<file path="src/rtl/bitonic_pkg.sv">
// Shared types for the bitonic compare-exchange network: output-buffer state
// and the key/tag pair carried between stages.
package bitonic_pkg;

    typedef enum logic [1:0] {
        BUF_EMPTY = 2'd0,
        BUF_ONE   = 2'd1,
        BUF_FULL  = 2'd2
    } buf_state_t;

    localparam int unsigned PAIR_KEY_W = 8;
    localparam int unsigned PAIR_TAG_W = 4;

    // Default-width pair; width-parameterised stages declare a local type with this layout.
    typedef struct packed {
        logic [PAIR_KEY_W-1:0] key_a;
        logic [PAIR_KEY_W-1:0] key_b;
        logic [PAIR_TAG_W-1:0] tag_a;
        logic [PAIR_TAG_W-1:0] tag_b;
        logic                  swapped;
    } pair_t;

endpackage

</file>
<file path="src/rtl/bitonic_cx_core.sv">
// Combinational compare-exchange: orders one key pair by polarity, tags follow
// their keys, equal keys stay in place.
module bitonic_cx_core #(
    parameter int unsigned KEY_W  = 8,
    parameter int unsigned TAG_W  = 4,
    parameter bit          SIGNED = 1'b0
) (
    input  logic [KEY_W-1:0] i_key_a,
    input  logic [KEY_W-1:0] i_key_b,
    input  logic [TAG_W-1:0] i_tag_a,
    input  logic [TAG_W-1:0] i_tag_b,
    input  logic             i_polarity,
    output logic [KEY_W-1:0] o_key_a,
    output logic [KEY_W-1:0] o_key_b,
    output logic [TAG_W-1:0] o_tag_a,
    output logic [TAG_W-1:0] o_tag_b,
    output logic             o_swap
);

    logic w_a_gt_b;
    logic w_a_lt_b;

    always_comb begin
        if (SIGNED) begin
            w_a_gt_b = $signed(i_key_a) > $signed(i_key_b);
            w_a_lt_b = $signed(i_key_a) < $signed(i_key_b);
        end else begin
            w_a_gt_b = i_key_a > i_key_b;
            w_a_lt_b = i_key_a < i_key_b;
        end
        o_swap  = i_polarity ? w_a_lt_b : w_a_gt_b;
        o_key_a = o_swap ? i_key_b : i_key_a;
        o_key_b = o_swap ? i_key_a : i_key_b;
        o_tag_a = o_swap ? i_tag_b : i_tag_a;
        o_tag_b = o_swap ? i_tag_a : i_tag_b;
    end

endmodule

</file>
<file path="src/rtl/bitonic_cx_node.sv">
// Registered compare-exchange node with a main+skid elastic output buffer
// and a saturating swap counter.
module bitonic_cx_node
    import bitonic_pkg::*;
#(
    parameter int unsigned KEY_W  = 8,
    parameter int unsigned TAG_W  = 4,
    parameter bit          SIGNED = 1'b0,
    parameter int unsigned CNT_W  = 16
) (
    input  logic             clk,
    input  logic             rst,
    input  logic             in_valid,
    output logic             in_ready,
    input  logic [KEY_W-1:0] in_key_a,
    input  logic [KEY_W-1:0] in_key_b,
    input  logic [TAG_W-1:0] in_tag_a,
    input  logic [TAG_W-1:0] in_tag_b,
    input  logic             in_polarity,
    output logic             out_valid,
    input  logic             out_ready,
    output logic [KEY_W-1:0] out_key_a,
    output logic [KEY_W-1:0] out_key_b,
    output logic [TAG_W-1:0] out_tag_a,
    output logic [TAG_W-1:0] out_tag_b,
    output logic             out_swapped,
    input  logic             cnt_clr,
    output logic [CNT_W-1:0] swap_count
);

    typedef struct packed {
        logic [KEY_W-1:0] key_a;
        logic [KEY_W-1:0] key_b;
        logic [TAG_W-1:0] tag_a;
        logic [TAG_W-1:0] tag_b;
        logic             swapped;
    } slot_t;

    buf_state_t       r_state;
    buf_state_t       w_state_nx;
    slot_t            r_main;
    slot_t            r_skid;
    slot_t            w_in_slot;
    logic             r_in_ready;
    logic [CNT_W-1:0] r_swap_count;

    logic [KEY_W-1:0] w_key_a;
    logic [KEY_W-1:0] w_key_b;
    logic [TAG_W-1:0] w_tag_a;
    logic [TAG_W-1:0] w_tag_b;
    logic             w_swap;
    logic             w_accept;
    logic             w_pop;
    logic             w_load_main;
    logic             w_load_skid;
    logic             w_skid_to_main;

    bitonic_cx_core #(
        .KEY_W  (KEY_W),
        .TAG_W  (TAG_W),
        .SIGNED (SIGNED)
    ) u_core (
        .i_key_a    (in_key_a),
        .i_key_b    (in_key_b),
        .i_tag_a    (in_tag_a),
        .i_tag_b    (in_tag_b),
        .i_polarity (in_polarity),
        .o_key_a    (w_key_a),
        .o_key_b    (w_key_b),
        .o_tag_a    (w_tag_a),
        .o_tag_b    (w_tag_b),
        .o_swap     (w_swap)
    );

    always_comb begin
        w_in_slot.key_a   = w_key_a;
        w_in_slot.key_b   = w_key_b;
        w_in_slot.tag_a   = w_tag_a;
        w_in_slot.tag_b   = w_tag_b;
        w_in_slot.swapped = w_swap;
    end

    assign w_accept = in_valid && r_in_ready;
    assign w_pop    = (r_state != BUF_EMPTY) && out_ready;

    always_comb begin
        w_state_nx     = r_state;
        w_load_main    = 1'b0;
        w_load_skid    = 1'b0;
        w_skid_to_main = 1'b0;
        case (r_state)
            BUF_EMPTY: begin
                if (w_accept) begin
                    w_state_nx  = BUF_ONE;
                    w_load_main = 1'b1;
                end
            end
            BUF_ONE: begin
                // Accept without pop can only mean out_ready is low: park the new pair.
                if (w_accept && w_pop) begin
                    w_load_main = 1'b1;
                end else if (w_accept) begin
                    w_state_nx  = BUF_FULL;
                    w_load_skid = 1'b1;
                end else if (w_pop) begin
                    w_state_nx  = BUF_EMPTY;
                end
            end
            BUF_FULL: begin
                if (w_pop) begin
                    w_state_nx     = BUF_ONE;
                    w_skid_to_main = 1'b1;
                end
            end
            default: w_state_nx = BUF_EMPTY;
        endcase
    end

    always_ff @(posedge clk) begin
        if (rst) begin
            r_state    <= BUF_EMPTY;
            r_in_ready <= 1'b0;
            r_main     <= '0;
            r_skid     <= '0;
        end else begin
            r_state    <= w_state_nx;
            r_in_ready <= (w_state_nx != BUF_FULL);
            if (w_load_main) begin
                r_main <= w_in_slot;
            end else if (w_skid_to_main) begin
                r_main <= r_skid;
            end
            if (w_load_skid) begin
                r_skid <= w_in_slot;
            end
        end
    end

    always_ff @(posedge clk) begin
        if (rst || cnt_clr) begin
            r_swap_count <= '0;
        end else if (w_accept && w_swap && (r_swap_count != '1)) begin
            r_swap_count <= r_swap_count + 1'b1;
        end
    end

    assign in_ready    = r_in_ready;
    assign out_valid   = (r_state != BUF_EMPTY);
    assign out_key_a   = r_main.key_a;
    assign out_key_b   = r_main.key_b;
    assign out_tag_a   = r_main.tag_a;
    assign out_tag_b   = r_main.tag_b;
    assign out_swapped = r_main.swapped;
    assign swap_count  = r_swap_count;

endmodule

</file>
<file path="config.mk">
export PLATFORM = ihp-sg13g2
export DESIGN_NAME = bitonic_cx_node
export DESIGN_NICKNAME = d
export VERILOG_FILES = /design/src/rtl/bitonic_pkg.sv /design/src/rtl/bitonic_cx_core.sv /design/src/rtl/bitonic_cx_node.sv
export SDC_FILE = /design/constraint.sdc
export NUM_CORES = 1
export LEC_CHECK = 0
export ABC_AREA = 0
export BUFFER_PORTS_ARGS = -buffer_cell sg13g2_buf_2
export CORE_UTILIZATION = 55
export CTS_BUF_LIST = sg13g2_buf_2
export DETAILED_ROUTE_END_ITERATION = 8
export GPL_TIMING_DRIVEN = 0
export PLACE_DENSITY = 0.87
export SKIP_LAST_GASP = 1
export SLEW_MARGIN = 20
export SYNTH_ARGS = -nofsm -noshare
export SYNTH_HDL_FRONTEND = slang
export SYNTH_SLANG_ARGS = --single-unit
</file>
<file path="constraint.sdc">
create_clock -name clk -period 1.6 [get_ports clk]
set_input_delay 0.08 -clock clk [delete_from_list [all_inputs] [get_ports clk]]
set_output_delay 0.08 -clock clk [all_outputs]
set_load 0.1 [all_outputs]
</file>
# [After elaboration in Yosys (flattened, before gate mapping)]
# Cells that the tools add are included.
[op_classes] add_sub_neg=1 order_cmp=2 n_eq_ne=4 n_mux=20 reduce_logical=9
[ops] cell="$mux W25" n=2
[ops] cell="$add A16 B1 Y16 const B" n=1
[ops] cell="$mux W8" n=2
[ops] cell="$ne A16 B16 Y1 const B" n=1
[ops] cell="$mux W2" n=5
[ops] cell="$gt A8 B8 Y1" n=1
[ops] cell="$lt A8 B8 Y1" n=1
[ops] cell="$mux W4" n=2
[ops] cell="$mux W1" n=7
[ops] cell="$pmux W2 S3" n=1
[ops] cell="$logic_and A1 B1 Y1" n=5
[ops] cell="$reduce_bool A2 Y1" n=2
[ops] cell="$eq A2 B1 Y1 const B" n=1
[ops] cell="$eq A2 B2 Y1 const B" n=1
[ops] cell="$logic_not A2 Y1" n=1
[ops] cell="$ne A2 B2 Y1 const B" n=1
[ops] cell="$pmux W1 S2" n=1
[ops] cell="$logic_or A1 B1 Y1" n=1
[word_totals] reg_bits=69 input_bits=30 output_inout_bits=43 word_cells=49

# [Logic depth before layout (Yosys ltp)]
[logic_depth] ltp_word=7 depth_mapped=11 mapped_depth_nobuf=7

# [Cells and area by module]
# A second synthesis with hierarchy kept.
[unflattened] hier_cells=607 hier_area_um2=8580.3
[by_module_without_submodules] mod="bitonic_cx_node" n_inst=1 cells_per_inst=367 area_per_inst_um2=6236.1 seq_area_each_um2=3380.2
[by_module_without_submodules] mod="bitonic_cx_core" n_inst=1 cells_per_inst=240 area_per_inst_um2=2344.2 seq_area_each_um2=0.0

# [Worst setup path after synthesis]
# No wires, ideal clock.
[synth_timing] path_type="reg-to-reg" start="register r_swap_count[1] (netlist: swap_count[1])" end="register r_swap_count[11] (netlist: swap_count[11])" setup_ns=0.127 arrival_ns=1.553 t_required_ns=1.473 slack_ns=-0.080 path_stages_with_launch=11 path_buffers=3 synth_period_minus_slack_ns=1.680 cell_sequence="dfrbpq_1 and4_1 and2_1 buf_1 nand4_1 nand4_1 mux2_1 buf_8 buf_8 o21ai_1 a21oi_1"
[synth_via] elab_chain_len=2 elab_cells_between_ends=3 classes_between="add/sub (1); eq/ne (1); reduce/logical (1)"
[synth_lines] item="start: declaration" line="bitonic_cx_node.sv:45" text="logic [CNT_W-1:0] r_swap_count;"
[synth_lines] item="start signal: assignment" line="bitonic_cx_node.sv:143" text="r_swap_count <= r_swap_count + 1'b1;"
[synth_lines] item="parallel branches: the longest is 2 deep, another holds $add A16 B1 Y16"
# Parallel ways; which one is timed is not known.
# A chain may end at the register's enable or synchronous reset.

# [Worst setup path in the final report]
[layout_timing] start="input in_key_b[2]" end="register r_skid[10] (netlist bit)"
[layout_via] elab_chain_len=3 elab_cells_between_ends=4 classes_between="order compare (2); mux (2)"
[layout_lines] item="start: declaration" line="bitonic_cx_node.sv:16" text="input logic [KEY_W-1:0] in_key_b,"
[layout_lines] item="$gt A8 B8 Y1 / $lt A8 B8 Y1 (equally long branches)" line="bitonic_cx_core.sv:28, bitonic_cx_core.sv:29"
[layout_lines] item="$mux W1 (*)" line="bitonic_cx_core.sv:31" text="o_swap = i_polarity ? w_a_lt_b : w_a_gt_b;"
[layout_lines] item="$mux W8 (*)" line="bitonic_cx_core.sv:33" text="o_key_b = o_swap ? i_key_a : i_key_b;"
[layout_lines] item="end signal: assignment" line="bitonic_cx_node.sv:134" text="r_skid <= w_in_slot;"
[layout_lines] item="end: declaration" line="bitonic_cx_node.sv:42" text="slot_t r_skid;"
# Mark *: on every way between the ends. The rest lies on a longest branch, timed or not.

==> impl_summary.log <==
INFO  metric syn_avg_cell_area = ~17 um^2
INFO  metric synth-xor-area-share = around 1.3%
INFO  metric cpLargestDelayFamily = buffers and inverters
INFO  metric final_hold_viol_count = 0
INFO  metric grt_first_pass_wirelength = 33.1 mm
INFO  metric fin_worst_skew = just under 0.02 ns
INFO  metric max_cap_viol_count = 0
INFO  metric layout-drive-gt1-share = between 20 and 30%
INFO  metric power.switching = around 1.0 mW
INFO  metric worst_path_max_delay_cell = sg13g2_buf_1
INFO  metric num_tap_cells = 0
INFO  metric mostFrequentLayoutCells = sg13g2_buf_2, sg13g2_tiehi, sg13g2_dfrbpq_1
INFO  metric drc = 0
INFO  metric grt_start_max_net_pins = 17
INFO  metric synthesis.area = between 8000 and 9000 um^2
INFO  metric io_buffers = 56
INFO  metric grt.overflow.total = 0
INFO  metric status = complete, but fails checks
INFO  metric antenna_found_initial = 0
INFO  metric critical_path_arrival = 1.79 ns
INFO  metric num_antenna_cells = 0
INFO  metric areaGrowthSynthToFinish = 26.8%
INFO  metric setup.worst_path.end_class = register
INFO  metric max_clock_freq = about 630 MHz
INFO  metric vdd_drop_max = between 6 and 7 mV
INFO  metric layoutNonFillerInstCount = 770
INFO  metric cts_num_sinks = 69
INFO  metric p_per_area = 356 nW/um^2
INFO  metric drv_fanout = 1
INFO  metric synth.yosys.seq_area_share = a little under two fifths
INFO  metric final_util = between 70% and 80%
INFO  metric tritoncts = done
INFO  metric clkTransAtPathRegs = approximately 0.08 ns
INFO  metric grt_util_all_layers = between 10% and 20%
INFO  metric core.rowCount = 33
INFO  metric power.static_leakage = ~370 nW
INFO  metric hold_path.class = input pin to register
INFO  metric dieHeight = approximately 160 um
INFO  metric cts_htree_levels = 4
INFO  metric count_of_different_cell_masters_after_synthesis = 36
INFO  metric ctsLongestPathBuffers = 2
INFO  metric start_kind = input pin
INFO  metric synth_compound_area_share = approximately a tenth
INFO  metric power.share.combinational = about 22%
INFO  metric drt-pass1-iter-count = 5
INFO  metric ys.warnings.count = 1
INFO  metric design.core.area = about 16000 um^2
INFO  metric p_int = about 3.0 mW
INFO  metric worst_path_largest_cell_delay = 0.23 ns
INFO  metric critPathKind = input pin to register
INFO  metric worst_slew_pin_slew = 0.410 ns
INFO  metric timing.final.crit_share = around 99%
INFO  metric failed_checks = max-fanout violations
INFO  metric gp_routability_congestion = roughly 0.52
INFO  metric synthSimpleGateAreaFrac = about a third
INFO  metric dp_cells = 682
INFO  metric seq_power_share = between 50% and 60%
INFO  metric route.detailed.wl_per_inst = 29.5 um
INFO  metric synth_comb_area_leader = simple AND/OR/NAND/NOR gates
INFO  metric initial_utilization = a little under three fifths
INFO  metric initialDrtViolationCount = roughly 530
INFO  metric insertion_delay = 0.34 ns
INFO  metric finalSetupViolations = 0
INFO  metric path_cells = buf_2, xor2_1, nor4_1, nand4_1, buf_2, buf_1, nand2_1, mux2_2, buf_8, buf_16, buf_1, nor3_1, nor4_2
INFO  metric grt_pass1_vias = around 4700
INFO  metric layout_min_cycle_time = roughly 1.6 ns
INFO  metric synth_cells = slightly above 500
INFO  metric synth_seq_cells = 69
INFO  metric final-max-slew-violation-count = 0
INFO  metric layout_commonest_cell = sg13g2_buf_2
INFO  metric wire_length_after_detailed_routing = 22.7 mm
INFO  metric postLayoutCellArea = 11300 um^2
INFO  metric die_w = ~160 um
INFO  metric critical_path.max_fanout = 8
INFO  metric setup_repair_after_global_routing_missed_its_margin = true
INFO  metric route.detailed.vias_per_inst = approximately 6.6
INFO  metric maxSlewHeadroom = a little over four fifths
INFO  metric place_hpwl = roughly 16 mm
INFO  metric cts_inserted_buffers = 17
INFO  metric synth_top_cell_by_area = sg13g2_dfrbpq_1
INFO  metric placed_cell_area = slightly above 10000 um^2
INFO  metric top_level_ports = 73
INFO  metric switching_share = about a quarter
INFO  metric nets = between 700 and 800
INFO  metric antenna_violating_nets_post_route = 0
INFO  metric yosysTopAreaCellShare = a little under two fifths
INFO  metric power_frac_clock = between 10% and 20%
INFO  metric muxShareOfSynthArea = approximately 2.5%
INFO  metric critPathRequiredTime = around 1.8 ns
INFO  metric worst-path-buf-inv = 6
INFO  metric root_buffer_selected_by_cts = sg13g2_buf_2
INFO  metric dr_total_vias = 5097
INFO  metric floorplan.die_area = 26400 um^2
INFO  metric synthTopCellsByArea = sg13g2_dfrbpq_1, sg13g2_nor3_2, sg13g2_nor4_2
## final cells by class
cell class | instances | area, um^2
clock buffer | 21 | 191
sequential | 69 | 3390
multi-input combinational | 372 | 4330
buffer | 61 | 1150
inverter | 14 | 76.2
tie | 69 | 501
fill | 692 | 4530
clock inverter | 11 | 59.9
timing repair buffer | 153 | 1640
## state kept, by name (all words and copies together), names as in the netlist
name,count
r_skid,25
swap_count,16
out_key_a,8
out_key_b,8
out_tag_a,4
out_tag_b,4
r_state,2
in_ready,1
out_swapped,1
## worst paths after layout
kind            startpoint             to  slack, ns  depth (start not counted)
max            in_key_b[2]     r_skid[10]      0.009                         13
min            in_key_b[6]   out_key_b[6]       0.04                          3
max reg2reg     r_state[0]     r_skid[17]       0.02                          9
min reg2reg  swap_count[7]  swap_count[7]       0.34                          2
## metrics by stage
step / hold slack [ns] / power, mW / setup TNS (ns) / setup slack (ns)
final: 0.0441 / 4.04 / 0 / 0.00920
after detailed placement: 0.308 / 3.26 / -31.52 / -0.735
after floorplan: 0.212 / 3.06 / 0 / 0.00749
after CTS: 0.000943 / 3.98 / -0.0160 / -0.0160
after global routing: 0.00396 / 4.17 / -0.437 / -0.0625
after global placement: 0.298 / 3.21 / -0.0298 / -0.00613
## routing by layer
metal   GRT usage, %  routed length [um]  vias up
Metal5             0                  84        -
Metal4          1.04                2330       16
Metal3          16.1                9080      395
Metal2          29.5               11200     2341
Metal1             -                   -     2345
## power groups by stage
stage	sequential (mW)	clock (mW)	combinational, mW
4_1_cts	2.41	0.728	0.849
3_5_place_dp	2.45	0	0.804
6_report	2.41	0.731	0.901
3_3_place_gp	2.45	0	0.755
5_1_grt	2.41	0.818	0.945
2_1_floorplan	2.61	0	0.457
## worst register-to-register path, stage delays in order, from the launching register on
cell and delay [ns]:
sg13g2_dfrbpq_1 0.18, sg13g2_buf_1 0.15, sg13g2_nor2b_1 0.19, sg13g2_nand2_1 0.13
sg13g2_buf_4 0.11, sg13g2_buf_2 0.15, sg13g2_buf_2 0.12, sg13g2_buf_1 0.16
sg13g2_nor3_1 0.18, sg13g2_nor3_2 0.08
## synth_stat cells, drive strengths merged
library cell	instances
xor2	7
nand4	19
nand2	20
a21oi	24
or2	2
buf	61
or4	4
tiehi	1
a21o	2
dfrbpq	69
and4	4
and2	3
nor4	27
nand2b	6
nand3	9
nor2b	33
xnor2	1
o21ai	34
nor3	80
and3	3
nor2	36
a22oi	14
a221oi	14
dlygate4sd2	1
or3	11
nand3b	7
mux2	12
inv	14
## repair_timing
item,in CTS,in global routing
gates resized for setup,20,11
hold buffers,24,12
setup buffers,4,17
endpoints found under the hold margin,28,16
pin swaps,3,9
endpoints found under the setup margin,62,45
## logic make-up after synthesis
logic type | after synthesis
other | 1
AO/OA/AOI/OAI | 88
AND/OR/NAND/NOR | 264
flip-flops | 69
multiplexers | 12
XOR/XNOR | 8
buffers and inverters | 76
(Power assumes the default switching activity.)
